This design was run with a modified .lib file in place of the original IHP SG13G2 PDK's. Gate delays, capacitances and power were changed (see the excerpt below), so these are not the results of the original IHP SG13G2. The PDK's .lef, .gds and wire RC files are unchanged.

==> src/rtl/riscv_mem_pkg.sv <==
// Shared types and default sizing for the fetch/data memory port arbiter.
package riscv_mem_pkg;

  localparam int unsigned DEFAULT_ADDR_W      = 32;
  localparam int unsigned DEFAULT_DATA_W      = 32;
  localparam int unsigned DEFAULT_MAX_D_BURST = 4;

  // Which requester the read data returning next cycle belongs to.
  typedef enum logic [1:0] {
    OWN_NONE = 2'd0,
    OWN_IF   = 2'd1,
    OWN_D    = 2'd2
  } owner_e;

endpackage

==> src/rtl/mem_port_arbiter_if.sv <==
// Fetch, data and memory-side signals of the shared single-port memory.
interface mem_port_arbiter_if
  import riscv_mem_pkg::*;
#(
  parameter int unsigned ADDR_W = DEFAULT_ADDR_W,
  parameter int unsigned DATA_W = DEFAULT_DATA_W
);

  logic              if_req;
  logic [ADDR_W-1:0] if_addr;
  logic              if_gnt;
  logic              if_rvalid;
  logic [DATA_W-1:0] if_rdata;

  logic              d_req;
  logic              d_we;
  logic [ADDR_W-1:0] d_addr;
  logic [DATA_W-1:0] d_wdata;
  logic              d_gnt;
  logic              d_rvalid;
  logic [DATA_W-1:0] d_rdata;

  logic              mem_en;
  logic              mem_we;
  logic [ADDR_W-1:0] mem_addr;
  logic [DATA_W-1:0] mem_wdata;
  logic [DATA_W-1:0] mem_rdata;

  // Requesters and memory side.
  modport master (
    output if_req, if_addr, d_req, d_we, d_addr, d_wdata, mem_rdata,
    input  if_gnt, if_rvalid, if_rdata, d_gnt, d_rvalid, d_rdata,
    input  mem_en, mem_we, mem_addr, mem_wdata
  );

  // Arbiter side.
  modport slave (
    input  if_req, if_addr, d_req, d_we, d_addr, d_wdata, mem_rdata,
    output if_gnt, if_rvalid, if_rdata, d_gnt, d_rvalid, d_rdata,
    output mem_en, mem_we, mem_addr, mem_wdata
  );

endinterface

==> src/rtl/mem_port_arbiter.sv <==
// Data-priority arbiter for one memory port shared by fetch and data, with a
// starvation counter that forces a fetch grant after MAX_D_BURST data grants.
module mem_port_arbiter
  import riscv_mem_pkg::*;
#(
  parameter int unsigned ADDR_W      = DEFAULT_ADDR_W,
  parameter int unsigned DATA_W      = DEFAULT_DATA_W,
  parameter int unsigned MAX_D_BURST = DEFAULT_MAX_D_BURST
) (
  input logic              clk,
  input logic              rst,
  mem_port_arbiter_if.slave bus
);

  // One spare count of headroom keeps the width >= 1 even for MAX_D_BURST = 0.
  localparam int unsigned CntW = $clog2(MAX_D_BURST + 2);

  logic [CntW-1:0] starve_cnt_q, starve_cnt_d;
  owner_e          owner_q, owner_d;
  logic            fetch_forced;
  logic            if_gnt, d_gnt;

  always_comb begin
    fetch_forced = bus.if_req && (starve_cnt_q == CntW'(MAX_D_BURST));
    if_gnt       = !rst && bus.if_req && (fetch_forced || !bus.d_req);
    d_gnt        = !rst && bus.d_req && !if_gnt;

    bus.if_gnt = if_gnt;
    bus.d_gnt  = d_gnt;
    bus.mem_en = if_gnt || d_gnt;
    bus.mem_we = d_gnt && bus.d_we;

    bus.mem_addr  = {ADDR_W{1'b0}};
    bus.mem_wdata = {DATA_W{1'b0}};
    if (if_gnt) begin
      bus.mem_addr = bus.if_addr;
    end else if (d_gnt) begin
      bus.mem_addr  = bus.d_addr;
      bus.mem_wdata = bus.d_wdata;
    end

    starve_cnt_d = starve_cnt_q;
    if (if_gnt || !bus.if_req) begin
      starve_cnt_d = '0;
    end else if (d_gnt && (starve_cnt_q != CntW'(MAX_D_BURST))) begin
      starve_cnt_d = starve_cnt_q + CntW'(1);
    end

    owner_d = OWN_NONE;
    if (if_gnt) begin
      owner_d = OWN_IF;
    end else if (d_gnt && !bus.d_we) begin
      owner_d = OWN_D;
    end

    bus.if_rvalid = (owner_q == OWN_IF);
    bus.d_rvalid  = (owner_q == OWN_D);
    bus.if_rdata  = bus.if_rvalid ? bus.mem_rdata : {DATA_W{1'b0}};
    bus.d_rdata   = bus.d_rvalid  ? bus.mem_rdata : {DATA_W{1'b0}};
  end

  // Async clear of owner_q also drops any read response still in flight.
  always_ff @(posedge clk or posedge rst) begin
    if (rst) begin
      starve_cnt_q <= '0;
      owner_q      <= OWN_NONE;
    end else begin
      starve_cnt_q <= starve_cnt_d;
      owner_q      <= owner_d;
    end
  end

endmodule
==> src/flat_wrapper.sv <==
// flat-port wrapper written by rule: the top's interface ports become plain ports
module mem_port_arbiter_flat import riscv_mem_pkg::*;
#(
  parameter int unsigned ADDR_W      = DEFAULT_ADDR_W,
  parameter int unsigned DATA_W      = DEFAULT_DATA_W,
  parameter int unsigned MAX_D_BURST = DEFAULT_MAX_D_BURST
)
  (clk, rst, bus_if_req, bus_if_addr, bus_d_req, bus_d_we, bus_d_addr, bus_d_wdata, bus_mem_rdata, bus_if_gnt, bus_if_rvalid, bus_if_rdata, bus_d_gnt, bus_d_rvalid, bus_d_rdata, bus_mem_en, bus_mem_we, bus_mem_addr, bus_mem_wdata);
  mem_port_arbiter_if #(.ADDR_W(ADDR_W), .DATA_W(DATA_W)) bus_i ();
  input logic clk;
  input logic rst;
  input wire logic [$bits(bus_i.if_req)-1:0] bus_if_req;
  input wire logic [$bits(bus_i.if_addr)-1:0] bus_if_addr;
  input wire logic [$bits(bus_i.d_req)-1:0] bus_d_req;
  input wire logic [$bits(bus_i.d_we)-1:0] bus_d_we;
  input wire logic [$bits(bus_i.d_addr)-1:0] bus_d_addr;
  input wire logic [$bits(bus_i.d_wdata)-1:0] bus_d_wdata;
  input wire logic [$bits(bus_i.mem_rdata)-1:0] bus_mem_rdata;
  output wire logic [$bits(bus_i.if_gnt)-1:0] bus_if_gnt;
  output wire logic [$bits(bus_i.if_rvalid)-1:0] bus_if_rvalid;
  output wire logic [$bits(bus_i.if_rdata)-1:0] bus_if_rdata;
  output wire logic [$bits(bus_i.d_gnt)-1:0] bus_d_gnt;
  output wire logic [$bits(bus_i.d_rvalid)-1:0] bus_d_rvalid;
  output wire logic [$bits(bus_i.d_rdata)-1:0] bus_d_rdata;
  output wire logic [$bits(bus_i.mem_en)-1:0] bus_mem_en;
  output wire logic [$bits(bus_i.mem_we)-1:0] bus_mem_we;
  output wire logic [$bits(bus_i.mem_addr)-1:0] bus_mem_addr;
  output wire logic [$bits(bus_i.mem_wdata)-1:0] bus_mem_wdata;
  assign bus_i.if_req = bus_if_req;
  assign bus_i.if_addr = bus_if_addr;
  assign bus_i.d_req = bus_d_req;
  assign bus_i.d_we = bus_d_we;
  assign bus_i.d_addr = bus_d_addr;
  assign bus_i.d_wdata = bus_d_wdata;
  assign bus_i.mem_rdata = bus_mem_rdata;
  assign bus_if_gnt = bus_i.if_gnt;
  assign bus_if_rvalid = bus_i.if_rvalid;
  assign bus_if_rdata = bus_i.if_rdata;
  assign bus_d_gnt = bus_i.d_gnt;
  assign bus_d_rvalid = bus_i.d_rvalid;
  assign bus_d_rdata = bus_i.d_rdata;
  assign bus_mem_en = bus_i.mem_en;
  assign bus_mem_we = bus_i.mem_we;
  assign bus_mem_addr = bus_i.mem_addr;
  assign bus_mem_wdata = bus_i.mem_wdata;
  mem_port_arbiter #(.ADDR_W(ADDR_W), .DATA_W(DATA_W), .MAX_D_BURST(MAX_D_BURST)) u_core (.clk(clk), .rst(rst), .bus(bus_i));
endmodule
==> config.mk <==
export PLATFORM = ihp-sg13g2
export DESIGN_NAME = mem_port_arbiter_flat
export DESIGN_NICKNAME = d
export VERILOG_FILES = /design/src/rtl/riscv_mem_pkg.sv /design/src/rtl/mem_port_arbiter_if.sv /design/src/rtl/mem_port_arbiter.sv /design/src/flat_wrapper.sv
export SDC_FILE = /design/constraint.sdc
export NUM_CORES = 1
export LEC_CHECK = 0
export BUFFER_PORTS_ARGS = -buffer_cell sg13g2_buf_1
export CORE_UTILIZATION = 33
export DETAILED_ROUTE_END_ITERATION = 10
export LIB_FILES = /design/modified/sg13g2_stdcell_typ_1p20V_25C.lib
export PLACE_DENSITY = 0.86
export SLEW_MARGIN = 20
export SYNTH_ARGS = -nofsm -noshare
export SYNTH_HDL_FRONTEND = slang
export SYNTH_SLANG_ARGS = --single-unit
==> constraint.sdc <==
create_clock -name clk -period 2.4 [get_ports clk]
set_input_delay 0.12 -clock clk [delete_from_list [all_inputs] [get_ports clk]]
set_output_delay 0.12 -clock clk [all_outputs]
set_load 0.02 [all_outputs]
==> ihp-sg13g2_excerpts/config.mk <==
# From ihp-sg13g2/config.mk (excerpt)
# A value set with ?= is a default, which the design's own settings replace.
export DONT_USE_CELLS += \
sg13g2_lgcp_1 \
sg13g2_sighold \
sg13g2_slgcp_1 \
sg13g2_dfrbp_2
export IO_PLACER_V ?= Metal2
export IO_PLACER_H ?= Metal3
export CORE_MARGIN ?= 17.5
export PLACE_DENSITY ?= 0.65
export MIN_ROUTING_LAYER    ?= Metal2
export MAX_ROUTING_LAYER    ?= Metal5
==> ihp-sg13g2_excerpts/tech.lef <==
# From ihp-sg13g2/lef/sg13g2_tech.lef (excerpt)
LAYER Metal2
  TYPE ROUTING ;
  DIRECTION VERTICAL ;
  PITCH 0.48 ;
  WIDTH 0.20 ;
END Metal2
LAYER Metal3
  TYPE ROUTING ;
  DIRECTION HORIZONTAL ;
  PITCH 0.42 ;
  WIDTH 0.20 ;
END Metal3
LAYER Metal4
  TYPE ROUTING ;
  DIRECTION VERTICAL ;
  PITCH 0.48 ;
  WIDTH 0.20 ;
END Metal4
LAYER Metal5
  TYPE ROUTING ;
  DIRECTION HORIZONTAL ;
  PITCH 0.42 ;
  WIDTH 0.20 ;
END Metal5
# From ihp-sg13g2/lef/sg13g2_stdcell.lef (excerpt)
SITE CoreSite
  CLASS CORE ;
  SIZE 0.48 BY 3.78 ;
END CoreSite
==> ihp-sg13g2_excerpts/setRC.tcl <==
# From ihp-sg13g2/setRC.tcl (excerpt)
# Resistance in kohm and capacitance in pF, per um of wire. Final timing uses extracted values instead.
set_layer_rc -layer Metal2 -resistance 2.53519E-03 -capacitance 1.69121E-04
set_layer_rc -layer Metal3 -resistance 1.54329E-03 -capacitance 1.82832E-04
set_layer_rc -layer Metal4 -resistance 6.31424E-04 -capacitance 1.66454E-04
set_layer_rc -layer Metal5 -resistance 6.84051E-04 -capacitance 8.57431E-05
set_wire_rc -signal -resistance 2.07259E-03 -capacitance 1.73072E-04
set_wire_rc -clock -resistance 2.48603E-03 -capacitance 1.44812E-04
==> ihp-sg13g2_excerpts/modified/cells.lib <==
/* modified .lib (not the original values) */
/* An excerpt, not the whole library; the values are the modified ones that the flow read. It holds,
   for a selection of cell families, the type with the most instances after synthesis of the first
   run. It also covers part of the worst setup path after synthesis of the first run. Some of that
   path's arcs have their delay table, with only the index points near the path's slews and loads.
   Of an arc's conditions, only those that set its delay on the path are kept. Further tables are
   examples, with their first few index points only. Other cells, attributes and tables are omitted.
   */
/* /design/modified/sg13g2_stdcell_typ_1p20V_25C.lib (modified) */
library (sg13g2_stdcell_typ_1p20V_25C) {
  delay_model : table_lookup;
  capacitive_load_unit (1,pf);
  leakage_power_unit : "1pW";
  time_unit : "1ns";
  voltage_unit : "1V";
  nom_voltage : 1.2;
  power_lut_template (POWER_7x7ds1) {
    variable_1 : input_transition_time;
    variable_2 : total_output_net_capacitance;
  }
  lu_table_template (TIMING_DELAY_7x7ds1) {
    variable_1 : input_net_transition;
    variable_2 : total_output_net_capacitance;
  }
  power_lut_template (passive_POWER_7x1ds1) {
    variable_1 : input_transition_time;
  }
  cell (sg13g2_a21o_2) {
    area : 14.5152;
    pin (X) {
      direction : "output";
      function : "((A1*A2)+B1)";
      timing () {
        related_pin : "A2";
        timing_sense : positive_unate;
        timing_type : combinational;
        when : "!B1";
        cell_fall (TIMING_DELAY_7x7ds1) {
          index_1 ("0.0186, 0.0966");
          index_2 ("0.001, 0.0468");
          values ( \
            "0.119402, 0.192935", \
            "0.149858, 0.223448" \
          );
        }
      }
    }
    pin (A1) {
      direction : "input";
      capacitance : 0.00278278;
      rise_capacitance : 0.00275005;
      fall_capacitance : 0.00281552;
    }
    pin (A2) {
      direction : "input";
      capacitance : 0.00277668;
      rise_capacitance : 0.00280267;
      fall_capacitance : 0.0027507;
    }
    pin (B1) {
      direction : "input";
      capacitance : 0.00263859;
      rise_capacitance : 0.00268346;
      fall_capacitance : 0.00259372;
    }
  }
  cell (sg13g2_a22oi_1) {
    area : 10.8486;
    cell_leakage_power : 122.201;
    pin (Y) {
      direction : "output";
      function : "!((A1*A2)+(B1*B2))";
    }
    pin (A1) {
      direction : "input";
      capacitance : 0.00297947;
      rise_capacitance : 0.00295735;
      fall_capacitance : 0.00300158;
    }
    pin (A2) {
      direction : "input";
      capacitance : 0.00297186;
      rise_capacitance : 0.00302118;
      fall_capacitance : 0.00292256;
    }
    pin (B1) {
      direction : "input";
      capacitance : 0.00291636;
      rise_capacitance : 0.00304805;
      fall_capacitance : 0.00278467;
    }
    pin (B2) {
      direction : "input";
      capacitance : 0.00289477;
      rise_capacitance : 0.00295564;
      fall_capacitance : 0.00283392;
    }
  }
  cell (sg13g2_and2_1) {
    area : 9.072;
    cell_leakage_power : 85.3182;
    pin (X) {
      direction : "output";
      function : "(A*B)";
      timing () {
        related_pin : "B";
        timing_sense : positive_unate;
        timing_type : combinational;
        cell_rise (TIMING_DELAY_7x7ds1) {
          index_1 ("0.0186, 0.0966, 0.174");
          index_2 ("0.001, 0.0234");
          values ( \
            "0.0722817, 0.142501", \
            "0.103818, 0.174842", \
            "0.125317, 0.197564" \
          );
        }
      }
      internal_power () {
        related_pin : "B";
        rise_power (POWER_7x7ds1) {
          index_1 ("0.0186, 0.0966, 0.174");
          index_2 ("0.001, 0.0234, 0.039");
          values ( \
            "0.00913822, 0.00960888, 0.00961163", \
            "0.00884992, 0.00927124, 0.0093839", \
            "0.0087974, 0.00914861, 0.00918926" \
          );
        }
      }
    }
    pin (A) {
      direction : "input";
      capacitance : 0.00264426;
      rise_capacitance : 0.00264614;
      fall_capacitance : 0.00264237;
    }
    pin (B) {
      direction : "input";
      capacitance : 0.00263756;
      rise_capacitance : 0.00269308;
      fall_capacitance : 0.00258205;
    }
  }
  cell (sg13g2_buf_16) {
    area : 45.36;
    pin (X) {
      direction : "output";
      function : "A";
      timing () {
        related_pin : "A";
        timing_sense : positive_unate;
        timing_type : combinational;
        cell_rise (TIMING_DELAY_7x7ds1) {
          index_1 ("0.0186, 0.0966, 0.174");
          index_2 ("0.001, 0.3744");
          values ( \
            "0.0425369, 0.0987559", \
            "0.0711436, 0.12827", \
            "0.0896998, 0.148358" \
          );
        }
      }
    }
    pin (A) {
      direction : "input";
      capacitance : 0.0219944;
      rise_capacitance : 0.0223632;
      fall_capacitance : 0.0216256;
    }
  }
  cell (sg13g2_buf_2) {
    area : 9.072;
    cell_leakage_power : 167.021;
    pin (X) {
      direction : "output";
      function : "A";
    }
    pin (A) {
      direction : "input";
      capacitance : 0.00337885;
      rise_capacitance : 0.00343527;
      fall_capacitance : 0.00332242;
    }
  }
  cell (sg13g2_dfrbpq_1) {
    area : 48.9888;
    cell_leakage_power : 270.573;
    pin (Q) {
      direction : "output";
      function : "IQ";
      timing () {
        related_pin : "CLK";
        timing_sense : non_unate;
        timing_type : rising_edge;
        cell_rise (TIMING_DELAY_7x7ds1) {
          index_1 ("0.0186, 0.0966");
          index_2 ("0.0234, 0.039, 0.0648");
          values ( \
            "0.257005, 0.307252, 0.390621", \
            "0.301254, 0.351635, 0.434589" \
          );
        }
      }
    }
    pin (CLK) {
      direction : "input";
      capacitance : 0.00268659;
      rise_capacitance : 0.00288027;
      fall_capacitance : 0.00246063;
      internal_power () {
        rise_power (passive_POWER_7x1ds1) {
          index_1 ("0.0186, 0.0966");
          values ( \
            "0.00817463, 0.00788877" \
          );
        }
      }
    }
    pin (D) {
      direction : "input";
      capacitance : 0.00137703;
      rise_capacitance : 0.00136724;
      fall_capacitance : 0.00138683;
    }
    pin (RESET_B) {
      direction : "input";
      capacitance : 0.00493406;
      rise_capacitance : 0.00494369;
      fall_capacitance : 0.00492603;
    }
    ff (IQ,IQN) {
      clear : "RESET_B'";
      clocked_on : "CLK";
      next_state : "D";
    }
  }
  cell (sg13g2_inv_1) {
    area : 5.4432;
    cell_leakage_power : 39.062;
    pin (Y) {
      direction : "output";
      function : "!(A)";
    }
    pin (A) {
      direction : "input";
      capacitance : 0.00312552;
      rise_capacitance : 0.00318193;
      fall_capacitance : 0.00306912;
    }
  }
  cell (sg13g2_inv_4) {
    area : 10.8864;
    pin (Y) {
      direction : "output";
      function : "!(A)";
      timing () {
        related_pin : "A";
        timing_sense : negative_unate;
        timing_type : combinational;
        cell_rise (TIMING_DELAY_7x7ds1) {
          index_1 ("0.0186, 0.0966");
          index_2 ("0.001, 0.0936, 0.156");
          values ( \
            "0.0148719, 0.0751245, 0.113756", \
            "0.0276487, 0.112873, 0.153" \
          );
        }
      }
    }
    pin (A) {
      direction : "input";
      capacitance : 0.012231;
      rise_capacitance : 0.0124503;
      fall_capacitance : 0.0120116;
    }
  }
  cell (sg13g2_nand2_1) {
    area : 7.2576;
    cell_leakage_power : 79.6207;
    pin (Y) {
      direction : "output";
      function : "!(A*B)";
      timing () {
        related_pin : "A";
        timing_sense : negative_unate;
        timing_type : combinational;
        cell_rise (TIMING_DELAY_7x7ds1) {
          index_1 ("0.0186, 0.0966");
          index_2 ("0.001, 0.0234");
          values ( \
            "0.0224908, 0.0859917", \
            "0.0432685, 0.128218" \
          );
        }
      }
    }
    pin (A) {
      direction : "input";
      capacitance : 0.00343426;
      rise_capacitance : 0.00348389;
      fall_capacitance : 0.00338462;
    }
    pin (B) {
      direction : "input";
      capacitance : 0.00354396;
      rise_capacitance : 0.00368428;
      fall_capacitance : 0.00340364;
    }
  }
  cell (sg13g2_nor2b_1) {
    area : 9.072;
    cell_leakage_power : 70.3393;
    pin (Y) {
      direction : "output";
      function : "!(A+!B_N)";
      timing () {
        related_pin : "A";
        timing_sense : negative_unate;
        timing_type : combinational;
        cell_fall (TIMING_DELAY_7x7ds1) {
          index_1 ("0.0966, 0.174, 0.3294");
          index_2 ("0.001, 0.0234");
          values ( \
            "0.045664, 0.126975", \
            "0.0577502, 0.163399", \
            "0.0728849, 0.217882" \
          );
        }
      }
    }
    pin (A) {
      direction : "input";
      capacitance : 0.00347894;
      rise_capacitance : 0.00356688;
      fall_capacitance : 0.003391;
    }
    pin (B_N) {
      direction : "input";
      capacitance : 0.00269646;
      rise_capacitance : 0.00273239;
      fall_capacitance : 0.00266053;
    }
  }
  cell (sg13g2_o21ai_1) {
    area : 9.072;
    cell_leakage_power : 69.652;
    pin (Y) {
      direction : "output";
      function : "!((A1+A2)*B1)";
      timing () {
        related_pin : "A1";
        timing_sense : negative_unate;
        timing_type : combinational;
        cell_rise (TIMING_DELAY_7x7ds1) {
          index_1 ("0.0186, 0.0966, 0.174");
          index_2 ("0.001, 0.0234, 0.039");
          values ( \
            "0.0414417, 0.138649, 0.20521", \
            "0.0591159, 0.15874, 0.225477", \
            "0.0706081, 0.175934, 0.242915" \
          );
        }
      }
      internal_power () {
        related_pin : "B1";
        rise_power (POWER_7x7ds1) {
          index_1 ("0.0186, 0.0966, 0.174");
          index_2 ("0.001, 0.0234");
          values ( \
            "0.00126008, 0.0016422", \
            "0.00114597, 0.00146658", \
            "0.00125629, 0.00135895" \
          );
        }
      }
    }
    pin (A1) {
      direction : "input";
      capacitance : 0.00360756;
      rise_capacitance : 0.00370667;
      fall_capacitance : 0.00350844;
    }
    pin (A2) {
      direction : "input";
      capacitance : 0.00357444;
      rise_capacitance : 0.00377447;
      fall_capacitance : 0.00337442;
    }
    pin (B1) {
      direction : "input";
      capacitance : 0.0034343;
      rise_capacitance : 0.00353059;
      fall_capacitance : 0.00333801;
    }
  }
  cell (sg13g2_xor2_1) {
    area : 14.5152;
    cell_leakage_power : 146.005;
    pin (X) {
      direction : "output";
      function : "(A^B)";
      timing () {
        related_pin : "A";
        timing_sense : non_unate;
        timing_type : combinational;
        cell_rise (TIMING_DELAY_7x7ds1) {
          index_1 ("0.0186, 0.0966, 0.174");
          index_2 ("0.001, 0.0234");
          values ( \
            "0.0522663, 0.169694", \
            "0.0777322, 0.199153", \
            "0.0933165, 0.223951" \
          );
        }
      }
    }
    pin (A) {
      direction : "input";
      capacitance : 0.00792847;
      rise_capacitance : 0.00802284;
      fall_capacitance : 0.00783409;
    }
    pin (B) {
      direction : "input";
      capacitance : 0.00708714;
      rise_capacitance : 0.00719914;
      fall_capacitance : 0.00697514;
    }
  }
}
The following results are with the modified .lib, not the original.
; After elaboration in Yosys (flattened, before gate mapping)
; Cells that the tools add are included.
[totals]
ff_bits = 5
inputBits = 133
out_inout_bits = 134
word_cells = 34
[op_classes]
addsub = 1
n_eq_ne = 4
muxes = 10
reduce_logical = 17
[op_table]
columns = cell, n
row1 = 2-to-1 mux 32 bit, 6
row2 = logical AND 1 bit, 8
row3 = 2-to-1 mux 3 bit, 2
row4 = logical NOT 1 bit, 5
row5 = 2-to-1 mux 2 bit, 2
row6 = "adder 3 x 1 -> 3 bit, second input constant", 1
row7 = "equality test 3 bit, second input constant", 1
row8 = logical OR 1 bit, 3
row9 = "!= test 3 bit, second input constant", 1
row10 = "equality test 2 x 1 -> 1 bit, second input constant", 1
row11 = "equality test 2 bit, second input constant", 1
row12 = nonzero test 2 bit, 1

; Depth between registers and ports, before layout
; Gate-level depths: netlist of the first run.
[depth]
depth_word = 9
ltp_mapped = 7

; Least setup slack after synthesis of the first run
; Ideal clock, no wire load.
[synth_timing]
path_kind = reg2out
start = reg u_core.starve_cnt_q[0]
end = out bus_mem_wdata[10]
arrival_time_ns = 0.788
setup_slack_ns = 1.492
path_stages_with_launch = 7
n_path_buf = 2
path_cell_list = dfrbpq_1 > nor2b_1 > a21o_2 > inv_4 > buf_16 > buf_16 > and2_1
[synth_via]
elab_chain_cells = 8
[synth_lines]
columns = item, line_no
row1 = start: declaration, mem_port_arbiter.sv:18  ; logic [CntW-1:0] starve_cnt_q, starve_cnt_d;
row2 = start signal: assignment, mem_port_arbiter.sv:68  ; starve_cnt_q <= starve_cnt_d;
row3 = equality test 3 bit (*), mem_port_arbiter.sv:24  ; fetch_forced = bus.if_req && (starve_cnt_q == CntW'(MAX_D_BURST));
row4 = logical AND 1 bit (*), mem_port_arbiter.sv:24
row5 = logical OR 1 bit (*), mem_port_arbiter.sv:25  ; if_gnt = !rst && bus.if_req && (fetch_forced || !bus.d_req);
row6 = logical AND 1 bit (*), mem_port_arbiter.sv:25
row7 = logical NOT 1 bit, mem_port_arbiter.sv:26  ; d_gnt = !rst && bus.d_req && !if_gnt;
row8 = logical AND 1 bit, mem_port_arbiter.sv:26
row9 = 2-to-1 mux 32 bit, mem_port_arbiter.sv:37  ; end else if (d_gnt) begin
row10 = 2-to-1 mux 32 bit (*), mem_port_arbiter.sv:35  ; if (if_gnt) begin
row11 = end: declaration, flat_wrapper.sv:28  ; output wire logic [$bits(bus_i.mem_wdata)-1:0] bus_mem_wdata;
; Every way passes the cells marked *; elsewhere a longest branch is shown, timed or not.

; Worst setup path after layout of the first run
[layout_timing]
start = reg u_core.starve_cnt_q[0]
end = out bus_mem_addr[3]
[layout_via]
elab_chain_cells = 8
[layout_lines]
columns = item, line_no
row1 = equality test 3 bit (*), mem_port_arbiter.sv:24
row2 = logical AND 1 bit (*), mem_port_arbiter.sv:24
row3 = logical OR 1 bit (*), mem_port_arbiter.sv:25
row4 = logical AND 1 bit (*), mem_port_arbiter.sv:25
row5 = logical NOT 1 bit, mem_port_arbiter.sv:26
row6 = logical AND 1 bit, mem_port_arbiter.sv:26
row7 = 2-to-1 mux 32 bit, mem_port_arbiter.sv:37
row8 = 2-to-1 mux 32 bit (*), mem_port_arbiter.sv:35
row9 = end: declaration, flat_wrapper.sv:27  ; output wire logic [$bits(bus_i.mem_addr)-1:0] bus_mem_addr;
; Marked as above.

; Cells and area after synthesis of the first run, for the excerpt's cell types
[synth_cell_usage]
columns = cell, n, total_area_um2
row1 = and2_1, 99, 898.1
row2 = o21ai_1, 35, 317.5
row3 = inv_1, 35, 190.5
row4 = nand2_1, 29, 210.5
row5 = buf_2, 8, 72.6
row6 = nor2b_1, 7, 63.5
row7 = dfrbpq_1, 5, 244.9
row8 = buf_16, 5, 226.8
row9 = a22oi_1, 2, 21.7
row10 = a21o_2, 1, 14.5
row11 = xor2_1, 1, 14.5
row12 = inv_4, 1, 10.9
row13 = other types (8), 16, 177.8
row14 = total, 244, 2463.9

; Slew, load and delay along the worst setup path after synthesis of the first run
; Ideal clock, no wire load.
[synth_launch]
path_kind = reg2out
launch_clock_arrival_ns = 0.0000
[synth_arcs]
columns = cell, pins, edge_in_out, input_transition_ns, fanout, load_cap_pF, arc_delay_ns
row1 = dfrbpq_1, CLK -> Q, rise -> rise, 0.0000, 8, 0.0318, 0.2734
row2 = nor2b_1, A -> Y, rise -> fall, 0.1585, 1, 0.0028, 0.0632
row3 = a21o_2, A2 -> X, fall -> fall, 0.0437, 3, 0.0188, 0.1578
row4 = inv_4, A -> Y, fall -> rise, 0.0515, 3, 0.0323, 0.0442
row5 = buf_16, A -> X, rise -> rise, 0.0404, 10, 0.1116, 0.0672
row6 = buf_16, A -> X, rise -> rise, 0.0320, 10, 0.0269, 0.0514
row7 = and2_1, B -> X, rise -> rise, 0.0162, 1, 0.0200, 0.1309
[synth_path_end]
arrival_time_ns = 0.7881
required_time_ns = 2.2800
setup_slack_ns = 1.4919

The following results are with the modified .lib, not the original.
==> results.cfg, run 1 <==
[clocking]
worstSkewPairLatency_ps = 120
cts_tree = built
clockRootBuffer = buf_4
clockBufferDepth = 2
post-cts-setup-buffer-count = 0
cts_hold_buffers = 0
cts_buffers = 3
clock_sinks = 5
path_clk_slew_ps = 20
cts_resized = 0
h-tree-depth = 1

[routing]
routed_wl_um = 12200
metal4_length_um = 169
postRouteAntennaNets = 0
wl_metal3_um = 6220
dr_total_vias = 2351
vias_per_cell = 4.53
drt-initial-drc-count = 107
wl_per_cell_um = 23.5
drc = 0
wl_metal2_um = 5780
drt_pass1_iterations = 4

[sta]
final_hold_viol_count = 0
fin_crit_sh = 0.614
fmax_mhz = 678
rsz0062_at_grt = false
worst_clock_skew_ps = 2.59
drv_fanout = 0
slew_violations = 0
worst_pin_slew_ps = 289
slew_headroom = 0.885
setup_viol = 0
tns_ps = 0
period_needed_ps = 1470

[placed_design]
dp_hpwl_um = 11500
gp_congestion = 0.636
io_buffers = 266
placed_cells = 515

[hold_path]
min_to = u_core.owner_q[1]$_DFF_PP0_
hold_depth = 2
holdCritPathClass = primary input to register
worstHoldStart = bus_d_we

[synth]
syn_nets = 377
syn_avg_cell_area_um2 = 10.1
yosysTopAreaCellShare = 0.365
synth_top_area_cell = and2_1
ys_seq_area_frac = 0.0994
ys_top_cells_by_count = and2_1 (99), inv_1 (35), o21ai_1 (35)
synth_warnings = 1
yosysUniqueCellTypes = 20
synth.ff_latch_count = 5
yosysMostFrequentCell = and2_1
synth_area_leaders = and2_1 (36%), o21ai_1 (13%), dfrbpq_1 (9.9%)
syn_inst = 244
syn_area_mm2 = 0.00246
synthFlopType = dfrbpq_1

[floorplanning]
floorplan.initialDensity = 0.345
rows = 22
core_mm2 = 0.00715
dieWidth_um = 121
dieArea_mm2 = 0.0147
ios = 267
die_h_um = 121
nWellTaps = 0

[finish]
multi_input_area_mm2 = 0.00166
area.sequential_um2 = 245
drive_gt1_frac = 0.0193
instances_no_fill = 519
antenna_cells = 0
layout.nets = 653
area_growth_pct = 72.4
fillers = 447

[global_route]
grt_max_degree = 9
track_usage = 0.105
antenna_found_initial = 0
grt_pass1_wl_um = 17100
grt_pass1_vias = 2315
overflow = 0

[run_status]
status = complete, no violations

[worst_setup_path]
worstSetupEndpointType = primary output
required_ps = 2280
r2r_cells = 4
reg2reg_to = u_core.owner_q[0]$_DFF_PP0_
path_class = register to primary output
path_common_cell = buf_1
cp-start-kind = register
r2r-start = u_core.starve_cnt_q[1]$_DFFE_PP0P_
path_cells = nor2b_1 -> a21o_2 -> inv_4 -> buf_1 -> buf_1 -> buf_1 -> nand2_1 -> o21ai_1 -> buf_1
crit_arrival_ps = 1350
slowest_stage = dfrbpq_1
rrSetupSlack_ps = 1590
path_max_fanout = 8
crit_path_max_incr_delay_ps = 300

[power]
p_leak_nw = 141
vdd_drop_max_mv = 1.22
power.density_mw_per_mm2 = 87.6

[run]
max_cap_violations = 0
worst max-delay path by stage:
stage / depth (start not counted) / slack (ps) / to / start
2_1_floorplan: 6 / 1490 / bus_mem_wdata[10] / u_core.starve_cnt_q[0]$_DFFE_PP0P_
3_3_place_gp: 8 / 1090 / bus_mem_wdata[12] / u_core.starve_cnt_q[0]$_DFFE_PP0P_
3_5_place_dp: 9 / 1040 / bus_mem_addr[3] / u_core.starve_cnt_q[0]$_DFFE_PP0P_
4_1_cts: 9 / 910 / bus_mem_addr[3] / u_core.starve_cnt_q[0]$_DFFE_PP0P_
5_1_grt: 9 / 750 / bus_mem_addr[3] / u_core.starve_cnt_q[0]$_DFFE_PP0P_
6_report: 9 / 930 / bus_mem_addr[3] / u_core.starve_cnt_q[0]$_DFFE_PP0P_
routing by layer:
layer   global-route usage  vias to the layer above  part of all wire
Metal1                   -                     1283                 -
Metal2               0.242                     1024              0.47
Metal3               0.183                       44              0.51
Metal4                   0                        0             0.014
Metal5                   0                        -                 0
state kept, by name (all words and copies together), names as in the netlist:
name and flops:
u_core.starve_cnt_q 3, u_core.owner_q 2
layout make-up:
cell class / count / area share
Timing Repair Buffer: 288 / 0.492
Sequential cell: 5 / 0.0577
Inverter: 36 / 0.0474
Clock buffer: 4 / 0.0120
Multi-Input combinational cell: 186 / 0.391
critical path, delay by kind of cell, from the launching register on:
family          cells  cell delay (ps)
compound gates      2              200
flops               1              300
buf+inv             5              570
simple gates        2              160
cell usage in the layout, fill, tap and decap left out:
| master | count |
|---|---|
| dfrbpq_1 | 5 |
| nand2b_1 | 2 |
| a21oi_1 | 1 |
| nand2_1 | 29 |
| buf_1 | 289 |
| nand2_2 | 4 |
| nand3_1 | 1 |
| inv_4 | 1 |
| nor2b_1 | 7 |
| nand2b_2 | 1 |
| a21o_2 | 1 |
| and2_1 | 99 |
| nor2_1 | 2 |
| a22oi_1 | 2 |
| o21ai_1 | 35 |
| buf_4 | 3 |
| xor2_1 | 1 |
| nand4_1 | 1 |
| inv_1 | 35 |
power by group:
part | switching (mW) | internal [mW] | total (mW)
clock | 0.0234 | 0.0417 | 0.0652
combinational | 0.139 | 0.0805 | 0.219
sequential | 0.00187 | 0.0858 | 0.0877
total | 0.164 | 0.208 | 0.372
logic make-up (layout without fill, tap and decap cells):
kind of cell | count (synthesis) | in the layout | synth area share
compound gates | 39 | 39 | 0.147
xor+xnor | 1 | 1 | 0.00589
buf+inv | 53 | 328 | 0.227
flops | 5 | 5 | 0.0994
simple gates | 146 | 146 | 0.521
metrics by stage:
stage | cell area (um2) | hold slack (ps) | total power, mW | util | setup slack (ps)
floorplan | 2460 | 183 | 0.222 | - | 1490
global placement | 4200 | 260 | 0.302 | 0.587 | 1090
detailed placement | 4200 | 250 | 0.308 | 0.587 | 1040
CTS | 4250 | 125 | 0.374 | 0.594 | 911
global route | 4250 | 126 | 0.400 | 0.594 | 748
finish | 4250 | 123 | 0.372 | 0.594 | 925
Note: power is estimated with default switching activity, not from simulation.
==> run 2: changes to the inputs <==
- ABC_AREA: unset -> 1
- CORE_UTILIZATION: 33 -> 28
- PLACE_DENSITY: 0.86 -> 0.77
- clock period: 2.4 -> 1.3 ns (I/O delays scaled with it)
The following results are with the modified .lib, not the original.
==> results.cfg, run 2 <==
[worst_setup_path]
path_class = register to primary output
path_max_fanout = 8
cp-start-kind = register
crit_arrival_ps = 1100
required_ps = 1240
worstSetupEndpointType = primary output

[clocking]
h-tree-depth = 1
cts_hold_buffers = 0
worstSkewPairLatency_ps = 120
clockBufferDepth = 2
path_clk_slew_ps = 20
cts_tree = built
cts_resized = 0
cts_buffers = 3
clock_sinks = 5
clockRootBuffer = buf_4
post-cts-setup-buffer-count = 0

[finish]
top_register = u_core.starve_cnt_q
drive_gt1_frac = 0.0265
most-common-layout-cells = buf_1 (301), inv_1 (73), nor2_1 (70), o21ai_1 (35), nand4_1 (32)
layout.nets = 701
fin_area_mm2 = 0.00450
largest_reg_flops = 3
antenna_cells = 0
final_common_cell = buf_1
post-route-util = 0.527
instances_no_fill = 567
area_growth_pct = 79.4
reg_top3 = u_core.starve_cnt_q: 3 flops, u_core.owner_q: 2 flops

[sta]
slew_violations = 0
worst_clock_skew_ps = 2.52
hold_slack_ps = 80.9
fin_crit_sh = 0.897
setup_slack_ps = 134
tns_ps = 0
fmax_mhz = 858
setup_viol = 0
drv_fanout = 0
period_needed_ps = 1170
rsz0062_at_grt = false
worst_pin_slew_ps = 159
final_hold_viol_count = 0
slew_headroom = 0.937

[floorplanning]
die_h_um = 130
ios = 267
core_mm2 = 0.00853
nWellTaps = 0
dieWidth_um = 130
rows = 24
dieArea_mm2 = 0.0168
floorplan.initialDensity = 0.294

[routing]
routed_wl_um = 12500
wl_per_cell_um = 22.1
vias_per_cell = 4.50
drt-initial-drc-count = 156
wl_metal3_um = 6580
drt_pass1_iterations = 4
top_layer_used = Metal4
wl_metal2_um = 5670
drc = 0
metal4_length_um = 296
dr_total_vias = 2553
postRouteAntennaNets = 0

[placed_design]
io_buffers = 266
dp_hpwl_um = 11700
post-place-ws_ps = 181
postPlaceCellArea_mm2 = 0.00445
placed_cells = 563
gp_congestion = 0.640

[synth]
synth_top_area_cell = nor2_1
syn_inst = 284
ys_seq_area_frac = 0.0976
syn_avg_cell_area_um2 = 8.84
yosysUniqueCellTypes = 16
syn_nets = 417
ys_top_cells_by_count = inv_1 (73), nor2_1 (70), o21ai_1 (35)
syn_area_mm2 = 0.00251
yosysMostFrequentCell = inv_1
synth_area_leaders = nor2_1 (20%), inv_1 (16%), nand4_1 (14%)
synth_warnings = 1
yosysTopAreaCellShare = 0.202
synthFlopType = dfrbpq_1
synth.ff_latch_count = 5

[power]
seqPwrFrac = 0.247
p_leak_nw = 190
power.density_mw_per_mm2 = 173
design_power_total_mw = 0.778
swShare = 0.460
vdd_drop_max_mv = 1.52
p_int_mw = 0.420
clkPwrFrac = 0.156
comb_power_share = 0.597
switching_power_mw = 0.357

[global_route]
grt_max_degree = 9
grt_pass1_wl_um = 18700
overflow = 0
antenna_found_initial = 0
grt_pass1_vias = 2606
track_usage = 0.0984

[run]
max_cap_violations = 0

[run_status]
status = complete, no violations

[hold_path]
holdCritPathClass = primary input to register
run 2: cell types whose count changed after synthesis, moves of 6 or more:
| cell | previous run | this run |
|---|---|---|
| and2_1 | 99 | 0 |
| nand2_1 | 29 | 4 |
| nor2b_1 | 7 | 28 |
| nand4_1 | 1 | 32 |
| nor2b_2 | 0 | 6 |
| nor2_1 | 2 | 70 |
| inv_1 | 35 | 73 |
| buf_1 | 0 | 15 |
run 2: cell type report:
class	instances	area (um2)
Clock buffer	4	50.8
Fill cell	559	4030
Inverter	74	405
Multi-Input combinational cell	181	1600
Sequential cell	5	245
Timing Repair Buffer	303	2200
run 2: routing by layer:
layer   vias to the layer above  global-route usage
Metal1                     1431                   -
Metal2                     1064               0.220
Metal3                       58               0.178
Metal4                        0            0.000277
Metal5                        -                   0
run 2: worst paths after layout:
check                                              startpoint                            endpoint  slack, ps  depth (start not counted)
setup / recovery           u_core.starve_cnt_q[2]$_DFFE_PP0P_                    bus_mem_addr[13]        130                          8
hold / removal                                       bus_d_we         u_core.owner_q[1]$_DFF_PP0_         80                          2
setup reg to reg           u_core.starve_cnt_q[2]$_DFFE_PP0P_  u_core.starve_cnt_q[2]$_DFFE_PP0P_        340                          7
hold reg to reg            u_core.starve_cnt_q[1]$_DFFE_PP0P_  u_core.starve_cnt_q[1]$_DFFE_PP0P_        350                          2
max in group asynchronous                                 rst  u_core.starve_cnt_q[1]$_DFFE_PP0P_        870                          3
min in group asynchronous                                 rst         u_core.owner_q[1]$_DFF_PP0_        310                          2
run 2: power by group through the flow:
stage	clock [mW]	combinational, mW	sequential, mW
3_3_place_gp	0	0.454	0.191
3_5_place_dp	0	0.463	0.193
2_1_floorplan	0	0.283	0.189
5_1_grt	0.133	0.512	0.194
4_1_cts	0.123	0.465	0.192
6_report	0.121	0.464	0.192
run 2: kinds of logic after synthesis:
group / count (synthesis) / share of synthesized area
DFF: 5 / 0.0976
buffers and inverters: 98 / 0.266
xor gates and xnor gates: 1 / 0.00578
AOI/OAI and AO/OA: 36 / 0.130
and+or+nand+nor: 144 / 0.500
run 2: critical path: stages (launching register included):
cell	delay [ps]
dfrbpq_1	230
nand2_1	70
o21ai_1	90
buf_1	120
buf_2	110
buf_2	100
nand4_1	100
o21ai_1	40
buf_1	100
